<file path="src/rtl/sum4_rr_sched.sv">
// Round-robin front end that shares one sequential 4-operand sum engine among NREQ clients.
// Optional watchdog on the engine wait, enabled with `define SCHED_TIMEOUT_EN.
module sum4_rr_sched #(
  parameter int WIDTH   = 4,
  parameter int NREQ    = 3,
  parameter int IDW     = 2,
  parameter int TIMEOUT = 15
) (
  input  logic                  clk,
  input  logic                  rst_n,
  input  logic [NREQ-1:0]       req,
  input  logic [NREQ*WIDTH-1:0] op_a,
  input  logic [NREQ*WIDTH-1:0] op_b,
  input  logic [NREQ*WIDTH-1:0] op_c,
  input  logic [NREQ*WIDTH-1:0] op_d,
  output logic [NREQ-1:0]       gnt,
  output logic                  busy,
  output logic [WIDTH+1:0]      res,
  output logic [IDW-1:0]        res_id,
  output logic                  res_valid,
  output logic                  err,
  output logic                  eng_start,
  output logic [WIDTH-1:0]      eng_a,
  output logic [WIDTH-1:0]      eng_b,
  output logic [WIDTH-1:0]      eng_c,
  output logic [WIDTH-1:0]      eng_d,
  input  logic [WIDTH+1:0]      eng_f,
  input  logic                  eng_valid
);

  typedef enum logic [1:0] {IDLE, ISSUE, WAIT} state_t;

  state_t           state_q, state_d;
  logic [IDW-1:0]   ptr_q, ptr_d, id_q, id_d, res_id_q, res_id_d;
  logic [WIDTH-1:0] eng_a_q, eng_a_d, eng_b_q, eng_b_d, eng_c_q, eng_c_d, eng_d_q, eng_d_d;
  logic [WIDTH+1:0] res_q, res_d;
  logic             res_valid_q, res_valid_d, err_q, err_d;

  logic             found;
  logic [IDW-1:0]   win, ptr_nxt;
  logic [WIDTH-1:0] sel_a, sel_b, sel_c, sel_d;
  logic             timeout_hit;

`ifdef SCHED_TIMEOUT_EN
  localparam int CW = $clog2(TIMEOUT + 1);
  logic [CW-1:0] cnt_q, cnt_d;

  assign timeout_hit = (cnt_q == CW'(TIMEOUT - 1));

  always_ff @(posedge clk or negedge rst_n) begin
    if (!rst_n) cnt_q <= '0;
    else        cnt_q <= cnt_d;
  end

  always_comb begin
    cnt_d = cnt_q;
    if (state_q == ISSUE)     cnt_d = '0;
    else if (state_q == WAIT) cnt_d = cnt_q + 1'b1;
  end
`else
  logic unused_timeout;
  assign unused_timeout = (TIMEOUT > 0);
  assign timeout_hit    = 1'b0;
`endif

  // Two-pass scan: first requester at or above ptr, otherwise the lowest one (wrap-around).
  always_comb begin
    found = 1'b0;
    win   = '0;
    for (int j = 0; j < NREQ; j++) begin
      if (!found && req[j] && (IDW'(j) >= ptr_q)) begin
        found = 1'b1;
        win   = IDW'(j);
      end
    end
    for (int j = 0; j < NREQ; j++) begin
      if (!found && req[j]) begin
        found = 1'b1;
        win   = IDW'(j);
      end
    end
  end

  always_comb begin
    sel_a = '0;
    sel_b = '0;
    sel_c = '0;
    sel_d = '0;
    for (int j = 0; j < NREQ; j++) begin
      if (win == IDW'(j)) begin
        sel_a = op_a[j*WIDTH +: WIDTH];
        sel_b = op_b[j*WIDTH +: WIDTH];
        sel_c = op_c[j*WIDTH +: WIDTH];
        sel_d = op_d[j*WIDTH +: WIDTH];
      end
    end
  end

  assign ptr_nxt = (id_q == IDW'(NREQ - 1)) ? '0 : id_q + 1'b1;

  always_comb begin
    state_d     = state_q;
    ptr_d       = ptr_q;
    id_d        = id_q;
    eng_a_d     = eng_a_q;
    eng_b_d     = eng_b_q;
    eng_c_d     = eng_c_q;
    eng_d_d     = eng_d_q;
    res_d       = res_q;
    res_id_d    = res_id_q;
    res_valid_d = 1'b0;
    err_d       = 1'b0;
    gnt         = '0;
    eng_start   = 1'b0;
    case (state_q)
      IDLE: begin
        if (found) begin
          for (int j = 0; j < NREQ; j++) gnt[j] = (win == IDW'(j));
          eng_a_d = sel_a;
          eng_b_d = sel_b;
          eng_c_d = sel_c;
          eng_d_d = sel_d;
          id_d    = win;
          state_d = ISSUE;
        end
      end
      ISSUE: begin
        eng_start = 1'b1;
        state_d   = WAIT;
      end
      WAIT: begin
        if (eng_valid) begin
          res_d       = eng_f;
          res_id_d    = id_q;
          res_valid_d = 1'b1;
          ptr_d       = ptr_nxt;
          state_d     = IDLE;
        end else if (timeout_hit) begin
          res_d       = '0;
          res_id_d    = id_q;
          res_valid_d = 1'b1;
          err_d       = 1'b1;
          ptr_d       = ptr_nxt;
          state_d     = IDLE;
        end
      end
      default: state_d = IDLE;
    endcase
  end

  always_ff @(posedge clk or negedge rst_n) begin
    if (!rst_n) begin
      state_q     <= IDLE;
      ptr_q       <= '0;
      id_q        <= '0;
      eng_a_q     <= '0;
      eng_b_q     <= '0;
      eng_c_q     <= '0;
      eng_d_q     <= '0;
      res_q       <= '0;
      res_id_q    <= '0;
      res_valid_q <= 1'b0;
      err_q       <= 1'b0;
    end else begin
      state_q     <= state_d;
      ptr_q       <= ptr_d;
      id_q        <= id_d;
      eng_a_q     <= eng_a_d;
      eng_b_q     <= eng_b_d;
      eng_c_q     <= eng_c_d;
      eng_d_q     <= eng_d_d;
      res_q       <= res_d;
      res_id_q    <= res_id_d;
      res_valid_q <= res_valid_d;
      err_q       <= err_d;
    end
  end

  assign busy      = (state_q != IDLE);
  assign eng_a     = eng_a_q;
  assign eng_b     = eng_b_q;
  assign eng_c     = eng_c_q;
  assign eng_d     = eng_d_q;
  assign res       = res_q;
  assign res_id    = res_id_q;
  assign res_valid = res_valid_q;
  assign err       = err_q;

endmodule

</file>
<file path="config.mk">
export PLATFORM = asap7
export DESIGN_NAME = sum4_rr_sched
export DESIGN_NICKNAME = d
export VERILOG_FILES = /design/src/rtl/sum4_rr_sched.sv
export SDC_FILE = /design/constraint.sdc
export NUM_CORES = 1
export LEC_CHECK = 0
export ABC_CLOCK_PERIOD_IN_PS = 300
export BUFFER_PORTS_ARGS = -buffer_cell BUFx2_ASAP7_75t_R
export CAP_MARGIN = 15
export CORE_ASPECT_RATIO = 0.75
export CORE_MARGIN = 2
export CORE_UTILIZATION = 35
export CORNER = TC
export DETAILED_ROUTE_END_ITERATION = 16
export SLEW_MARGIN = 5
export SYNTH_ARGS = -nofsm -noshare
export SYNTH_HDL_FRONTEND = slang
export SYNTH_SLANG_ARGS = --single-unit
</file>
<file path="constraint.sdc">
# times in ps, capacitances in fF
create_clock -name clk -period 300 [get_ports clk]
set_input_delay 90 -clock clk [delete_from_list [all_inputs] [get_ports clk]]
set_output_delay 90 -clock clk [all_outputs]
set_load 2 [all_outputs]
</file>
Word-level counts from Yosys, hierarchy flattened
Cells that the tools add are included.
{"block": "totals", "output_inout_bits": 31, "input_bits": 60, "register_bits": 31}
{"block": "classes", "n_eq_ne": 7, "n_mux": 35, "n_addsub": 1, "n_reduce_logical": 19, "n_lt_le_gt_ge": 3}
{"op": "4-bit two-way mux", "count": 12}
{"op": "2-bit two-way mux", "count": 9}
{"op": "1-bit two-way mux", "count": 10}
{"op": "1-bit logical AND", "count": 8}
{"op": "2-bit equality test, second input constant", "count": 3}
{"op": "3-bit two-way mux", "count": 2}
{"op": "6-bit two-way mux", "count": 1}
{"op": "2-bit case mux with 3 select lines", "count": 1}
{"op": "2-bit AND reduction", "count": 3}
{"op": "1-bit logical NOT", "count": 5}
{"op": "2-bit by 1-bit equality test with 1-bit output, second input constant", "count": 2}
{"op": "1-bit by 2-bit >= comparator with 1-bit output, first input constant", "count": 2}
{"op": "2-bit logical NOT", "count": 2}
{"op": "2-bit != test, second input constant", "count": 2}
{"op": "2-bit by 1-bit adder with 2-bit output, second input constant", "count": 1}
{"op": "2-bit >= comparator, first input constant", "count": 1}
{"op": "2-bit nonzero test", "count": 1}

Longest topological paths before layout
Gate-level depths: netlist (run 1).
{"block": "depth", "depth_word": 24, "mapped_depth": 6, "depth_no_buf": 5}

Worst setup path after synthesis (run 1)
Ideal clock, no wire load.
{"block": "synth_path", "path_kind": "input to output", "startpoint": "input req[1]", "endpoint": "output gnt[0]", "arrival_time_ps": 225.4, "setup_slack_ps": -15.4, "n_path_buf": 2, "t_required_ps": 210.0, "cell_stages": 5, "path_cell_list": "BUFx6f -> OR3x1 -> AO21x2 -> BUFx6f -> AND3x1"}
{"block": "synth_via", "elab_chain_cells": 19, "elab_cells_between_ends": 24, "classes_between": "mux: 12; reduce/logical: 12"}
{"item": "start, declared", "line_no": "11", "text": "input logic [NREQ-1:0] req,"}
{"item": "1-bit logical AND (2 in series)", "line_no": "71", "text": "if (!found && req[j] && (IDW'(j) >= ptr_q)) begin"}
{"item": "1-bit two-way mux", "line_no": "71"}
{"item": "1-bit logical NOT", "line_no": "71"}
{"item": "1-bit logical AND (2 in series)", "line_no": "71"}
{"item": "1-bit two-way mux", "line_no": "71"}
{"item": "1-bit logical NOT", "line_no": "77", "text": "if (!found && req[j]) begin"}
{"item": "1-bit logical AND", "line_no": "77"}
{"item": "1-bit two-way mux", "line_no": "77"}
{"item": "1-bit logical NOT", "line_no": "77"}
{"item": "1-bit logical AND", "line_no": "77"}
{"item": "1-bit two-way mux", "line_no": "77"}
{"item": "1-bit logical NOT", "line_no": "77"}
{"item": "1-bit logical AND", "line_no": "77"}
{"item": "2-bit two-way mux", "line_no": "77"}
{"item": "2-bit logical NOT", "line_no": "118", "text": "for (int j = 0; j < NREQ; j++) gnt[j] = (win == IDW'(j));"}
{"item": "3-bit two-way mux *", "line_no": "117", "text": "if (found) begin"}
{"item": "3-bit two-way mux *", "line_no": "115", "text": "case (state_q)"}
{"item": "end, declared", "line_no": "16", "text": "output logic [NREQ-1:0] gnt,"}
Every way passes the cells marked *; elsewhere a longest branch is shown, timed or not.

Final worst setup path (run 1)
{"block": "layout_path", "startpoint": "register ptr_q[0]", "endpoint": "output gnt[0]"}
{"block": "layout_via", "elab_chain_cells": 23, "elab_cells_between_ends": 30, "classes_between": "order compare: 3; mux: 13; reduce/logical: 14"}
{"item": "start, declared", "line_no": "34", "text": "logic [IDW-1:0] ptr_q, ptr_d, id_q, id_d, res_id_q, res_id_d;"}
{"item": "start signal, assigned", "line_no": "166", "text": "ptr_q <= ptr_d;"}
{"item": "1-bit by 2-bit >= comparator with 1-bit output", "line_no": "71"}
{"item": "1-bit logical AND", "line_no": "71"}
{"item": "1-bit two-way mux", "line_no": "71"}
{"item": "1-bit logical NOT", "line_no": "71"}
{"item": "1-bit logical AND (2 in series)", "line_no": "71"}
{"item": "1-bit two-way mux", "line_no": "71"}
{"item": "1-bit logical NOT", "line_no": "71"}
{"item": "1-bit logical AND (2 in series)", "line_no": "71"}
{"item": "[... 5 more ...]"}
{"item": "1-bit logical AND", "line_no": "77"}
{"item": "1-bit two-way mux", "line_no": "77"}
{"item": "1-bit logical NOT", "line_no": "77"}
{"item": "1-bit logical AND", "line_no": "77"}
{"item": "2-bit two-way mux", "line_no": "77"}
{"item": "2-bit logical NOT", "line_no": "118"}
{"item": "3-bit two-way mux *", "line_no": "117"}
{"item": "3-bit two-way mux *", "line_no": "115"}
Marked as above.

==> qor.yml, run 1 <==
synthesis:
  synth_fa_ha_area_frac: 0
  syn-cell-area_um2: 26.2
  yosys_most_used_dff: "DFFASRHQNx1"
  ys_types: 25
  syn_inst: 182
  synth_comb_area_leader: "compound AO/OA/AOI/OAI gates"
  async_flop_share: 1.00
  ys_warn_count: 1
  synthSimpleGateAreaFrac: 0.150
  synth_compound_area_frac: 0.300
  synth-xor-area-share: 0
  syn_area_per_cell_um2: 0.144
  yosysSeqAreaShare: 0.448
  ys_seq_elements: 31
job:
  max_cap_viol_count: 0
floorplan:
  coreArea_um2: 72.4
  start_util: 0.362
  rows: 27
  die_width_um: 14.0
  die_area_um2: 161
  die_height_um: 11.5
  io_pins: 91
global_routing:
  grt_pass1_wl_mm: 1.16
  grtUsageTotal: 0.0573
  grt_pass1_vias: 2116
  gr-total-overflow: 0
  grt_max_degree: 32
timing:
  hold_ws_ps: 60.8
  setup_slack_ps: -27.0
  fin_crit_ps: 327
  fin_skew_ps: 3.66
  drv_slew: 0
  finalHoldViolCount: 0
  fmax_mhz: 3060
  fin_crit_sh: 1.09
  worst_pin_slew_ps: 136
  rsz0062_at_grt: "true"
  fin_setup_tns_ps: -58.1
  maxSlewHeadroom: 0.574
  setup_violations: 3
placement:
  port_buffers: 89
  place_area_um2: 35.7
  gp_congestion: 0.528
  dp_hpwl_um: 615
clock_tree:
  cts.reportedPaths.clkPinSlew_ps: 26
  clock-root-buffer: "BUFx2"
  cts_tree: "done"
  cts_max_path_buffers: 2
  cts.htree.levels: 2
  numCtsBuffers: 5
  clk_latency_ps: 49
  cts_sinks: 31
worst_setup_path:
  critPathSlowestCell: "DFFASRHQNx1"
  start_kind: "flop"
  rrSetupSlack_ps: 44
  worst_setup_path_endpoint: "gnt[0]"
  reg2reg_depth: 5
  cp_data_arrival_time_ps: 237
  required_ps: 210
  r2r_end: "ptr_q[0]"
  path_class: "reg -> out"
  end_kind: "primary output"
  cp-startpoint: "ptr_q[0]"
  path_max_fanout: 4
  path_cells: "INVx1, OA22x2, AO21x2, AND3x1, BUFx3"
  crit_path_max_incr_delay_ps: 73
  r2r-start: "state_q[1]"
layout:
  final_cell_mix: "BUFx2, INVx1, DFFASRHQNx1, TIEHIx1, AND3x1"
  nFillCells: 420
  layout_commonest_cell: "BUFx2"
  fin_area_um2: 36.6
  area_growth_pct: 39.5
  antenna_cells: 0
  final_nets: 373
  drive_gt1_frac: 0.497
outcome:
  outcome: "finished, violations left"
  violations: "negative setup slack"
route:
  via_per_inst: 6.23
  wl_m3_um: 301
  routed_wl_um: 769
  ant_nets: 0
  wl_per_cell_um: 2.10
  drc: 0
  num_vias: 2279
  m2_length_um: 274
  dr_wl_m4_um: 124
  firstDrtPassIters: 4
  drt_first_iter_violations: 53
worst_hold_path:
  hold_class: "in -> async"
power:
  power.leakage_nw: 24.4
  p_per_area_mw_per_mm2: 19400
  p_total_uw: 709
  ir_drop_uv: 4830
repair_timing:
action                     4_1_cts  5_1_grt
pin swaps                        7        2
setup buffers                    1        2
setup endpoints to repair        3        4
hold buffers                     0        0
gates resized for setup          5        0
cloned                           0        0
report_power, final:
group / internal, mW / switching, mW
clock: 0.0203 / 0.0374
sequential: 0.203 / 0.0244
combinational: 0.216 / 0.208
total: 0.440 / 0.269
stage by stage:
stage | utilization | setup slack, ps | std cells
2_1_floorplan | - | -14.5 | 212
3_3_place_gp | 0.493 | -18.7 | 357
3_5_place_dp | 0.493 | -19.8 | 357
4_1_cts | 0.502 | -29.5 | 364
5_1_grt | 0.505 | -37.8 | 366
6_report | 0.505 | -27.0 | 366
cell families (layout without fill, tap and decap cells):
kind of cell / after synthesis / in the layout
buf+inv: 45 / 145
simple gates: 39 / 39
flops: 31 / 31
compound gates: 65 / 65
other cells: 2 / 32
critical path, delay by kind of cell, from the launching register on:
| kind | cells | cell delay [ps] |
|---|---|---|
| AOI/OAI and AO/OA | 2 | 49 |
| buffers and inverters | 2 | 40 |
| DFF | 1 | 73 |
| and+or+nand+nor | 1 | 26 |
state kept, by name (all words and copies together) (netlist names):
name,cells
eng_a,4
res_valid,1
eng_c,4
res,6
state_q,2
res_id,2
eng_d,4
eng_b,4
id_q,2
ptr_q,2
Yosys cell counts (6+ instances only):
library cell,instances,share of area
AO21x1,11,0.037
AND2x2,8,0.027
DFFASRHQNx1,31,0.45
OA21x2,18,0.070
AND3x1,20,0.067
INVx1,33,0.055
BUFx2,6,0.017
AO22x2,10,0.056
AO221x1,16,0.089
AO22x1,6,0.030
metal layers:
metal / share of wire / GRT usage
M2: 0.36 / 0.121
M6: 0 / 0
M3: 0.39 / 0.0956
M4: 0.16 / 0.0375
M5: 0.088 / 0.0318
M7: 0 / 0
area by class of cell:
| class | count | area (um^2) | area share |
|---|---|---|---|
| well taps | 54 | 1.57 | 0.0430 |
| inverters | 34 | 1.53 | 0.0418 |
| tie cells | 32 | 1.40 | 0.0382 |
| repair buffers | 105 | 8.11 | 0.222 |
| multi-input cells | 104 | 11.8 | 0.322 |
| flip-flops and latches | 31 | 11.8 | 0.321 |
| clock buffers | 6 | 0.437 | 0.0120 |
how the worst min path moves through the flow:
stage | from | to | slack [ps] | depth (start not counted)
after global routing | rst_n | ptr_q[1] | 62 | 1
final | rst_n | ptr_q[1] | 61 | 1
after floorplan | rst_n | eng_a[0] | 69 | 0
after CTS | rst_n | ptr_q[1] | 61 | 1
after global placement | res[3] | res[3] | 70 | 2
after detailed placement | res[0] | res[0] | 70 | 2
Note: power is estimated with default switching activity, not from simulation.
==> run 2, diff against run 1 <==
ABC_CLOCK_PERIOD_IN_PS = 320   (was 300)
PLACE_DENSITY = 0.69   (was not set)
clock period = 320 ps   (was 300 ps; I/O delays follow)
==> run 2 against run 1 <==
Against the previous run:
- the run still ends with negative setup slack unresolved
- flip-flop and latch count did not move
- wire length down 1.2%
- cell count increased by 0.55%
- register-to-register slack improved by 13 ps
- power down 3.1%
- first-iteration DRC count rose by 23%
- via count decreased by 1.5%
- clock skew rose by 0.79 ps
==> qor.yml, run 2 (same netlist as run 1, synthesis figures left out) <==
outcome:
  outcome: "finished, violations left"  # unchanged
  violations: "negative setup slack"  # unchanged
layout:
  largest_reg_flops: 6  # unchanged
  drive_gt1_frac: 0.503  # was 0.497
  antenna_cells: 0  # unchanged
  final_nets: 374  # was 373
  area_growth_pct: 40.7  # was 39.5%
  layout_commonest_cell: "BUFx2"  # unchanged
  final_cell_mix: "BUFx2, INVx1, DFFASRHQNx1, TIEHIx1"  # was BUFx2, INVx1, DFFASRHQNx1, TIEHIx1, AND3x1
placement:
  gp_congestion: 0.535  # was 0.528
  port_buffers: 89  # unchanged
  dp_hpwl_um: 610  # was 615 um
floorplan:
  rows: 27  # unchanged
  coreArea_um2: 72.4  # unchanged
  start_util: 0.362  # unchanged
  die_width_um: 14.0  # unchanged
  die_area_um2: 161  # unchanged
  die_height_um: 11.5  # unchanged
  io_pins: 91  # unchanged
worst_setup_path:
  r2r_end: "res[0]"  # was ptr_q[0]
  crit_path_max_incr_delay_ps: 73  # about the same
  r2r-start: "state_q[1]"  # unchanged
  required_ps: 224  # was 210 ps
  cp_data_arrival_time_ps: 238  # was 237 ps
  rrSetupSlack_ps: 57  # was 44 ps
  critPathSlowestCell: "DFFASRHQNx1"  # unchanged
  reg2reg_depth: 5  # unchanged
  start_kind: "flop"  # unchanged
  path_cells: "INVx1, OA22x2, AO21x2, AND3x1, BUFx3"  # unchanged
  path_class: "reg -> out"  # unchanged
  cp_num_cells: 5  # unchanged
  end_kind: "primary output"  # unchanged
  cp-startpoint: "ptr_q[0]"  # unchanged
  critical_path_buf_inv_count: 2  # unchanged
  critPathTopFamily: "flip-flops"  # unchanged
  path_max_fanout: 4  # unchanged
  worst_setup_path_endpoint: "gnt[0]"  # unchanged
global_routing:
  m2_usage: 0.122  # was 0.121
  gr-usage-m3: 0.0909  # was 0.0956
  top_usage_layer: "M2"  # unchanged
  grt_pass1_wl_mm: 1.15  # was 1.16 mm
  gr-total-overflow: 0  # unchanged
  grt_use_m4: 0.0392  # was 0.0375
  grt_max_degree: 32  # unchanged
  grtUsageTotal: 0.0564  # was 0.0573
  grt_pass1_vias: 2168  # was 2,116
timing:
  setup_violations: 3  # unchanged
  setup_slack_ps: -13.7  # was -27.0 ps
  fin_skew_ps: 4.45  # was 3.66 ps
  drv_slew: 0  # unchanged
  finalHoldViolCount: 0  # unchanged
  fin_crit_ps: 334
  worst_pin_slew_ps: 140  # was 136 ps
  fmax_mhz: 3000
  maxSlewHeadroom: 0.561  # was 0.574
  hold_ws_ps: 62.7  # was 60.8 ps
  rsz0062_at_grt: "true"  # unchanged
  fin_crit_sh: 1.04
route:
  dr_wl_m4_um: 120  # was 124 um
  wl_m3_um: 294  # was 301 um
  firstDrtPassIters: 4  # unchanged
  routed_wl_um: 760  # was 769 um
  num_vias: 2244  # was 2,279
  drc: 0  # unchanged
  ant_nets: 0  # unchanged
  m2_length_um: 284  # was 274 um
  drt_first_iter_violations: 65  # was 53
  wl_per_cell_um: 2.07  # was 2.10 um
  via_per_inst: 6.10  # was 6.23
power:
  p_total_uw: 687  # was 709 uW
  power.leakage_nw: 24.8  # was 24.4 nW
  p_per_area_mw_per_mm2: 18600  # was 19,400 mW/mm^2
  ir_drop_uv: 5410  # was 4830 uV
clock_tree:
  cts_tree: "done"  # unchanged
  numCtsBuffers: 5  # unchanged
  clock-root-buffer: "BUFx2"  # unchanged
  cts.reportedPaths.clkPinSlew_ps: 30  # was 26 ps
  cts.htree.levels: 2  # unchanged
  cts_hold_buf: 0  # unchanged
  cts_sinks: 31  # unchanged
  clk_latency_ps: 51  # was 49 ps
  cts_max_path_buffers: 2  # unchanged
job:
  max_cap_viol_count: 0  # unchanged
worst_hold_path:
  hold_class: "in -> async"  # unchanged
==> run 2: cell count changes in the layout (fill, tap and decap cells not counted) <==
cell	delta
BUFx6f	-2
INVx2	+1
BUFx2	-2
BUFx8	+1
INVx1	-1
BUFx10	+1
BUFx3	+4
==> run 2: final cells by class <==
| cell class | instances | area, um^2 |
|---|---|---|
| Clock buffer | 7 | 0.744 |
| Sequential cell | 31 | 11.8 |
| Tap cell | 54 | 1.57 |
| Timing Repair Buffer | 106 | 8.09 |
| Fill cell | 417 | 35.5 |
| Multi-Input combinational cell | 104 | 11.8 |
| Tie cell | 32 | 1.40 |
| Inverter | 34 | 1.55 |
==> run 2: stage by stage <==
| step | instance area (um^2) | TNS (ps) | std cells | util | setup slack (ps) |
|---|---|---|---|---|---|
| CTS | 36.8 | -27.2 | 367 | 0.508 | -17.0 |
| global placement | 35.7 | -14.8 | 357 | 0.492 | -8.63 |
| detailed placement | 35.7 | -20.3 | 357 | 0.492 | -10.9 |
| finish | 36.9 | -20.3 | 368 | 0.509 | -13.7 |
| floorplan | 27.5 | -6.51 | 212 | - | -6.51 |
| global route | 36.9 | -54.2 | 368 | 0.509 | -25.0 |
==> run 2: routing by layer <==
| layer | share of wire | vias up |
|---|---|---|
| M7 | 0 | - |
| M6 | 0 | 4 |
| M5 | 0.079 | 4 |
| M4 | 0.16 | 46 |
| M3 | 0.39 | 179 |
| M2 | 0.37 | 1144 |
| M1 | - | 867 |
==> run 2: worst min path at each step <==
stage                             to  slack (ps)  depth (start not counted)
after global placement        res[1]          70                          2
final                         res[1]          63                          1
after floorplan           state_q[1]          71                          1
after global routing      state_q[1]          63                          3
after CTS                 state_q[1]          64                          3
after detailed placement      res[1]          70                          2
==> run 2: worst reg2reg max path: cells and delay by family (launching register included) <==
family,cells,stage delay (ps)
AO/OA/AOI/OAI,1,15
AND/OR/NAND/NOR,2,79
buffers and inverters,2,63
flip-flops,1,88
==> run 2: where the power goes <==
part	internal, mW	total, mW	switching, mW
clock network	0.0393	0.0777	0.0383
registers	0.190	0.217	0.0261
logic	0.201	0.393	0.191
total	0.431	0.687	0.256
==> run 2: what timing repair did <==
| item | in CTS | in global routing |
|---|---|---|
| endpoints found under the setup margin | 3 | 4 |
| setup buffers | 3 | 1 |
| resized for setup | 5 | 2 |
| pin swaps | 7 | 0 |
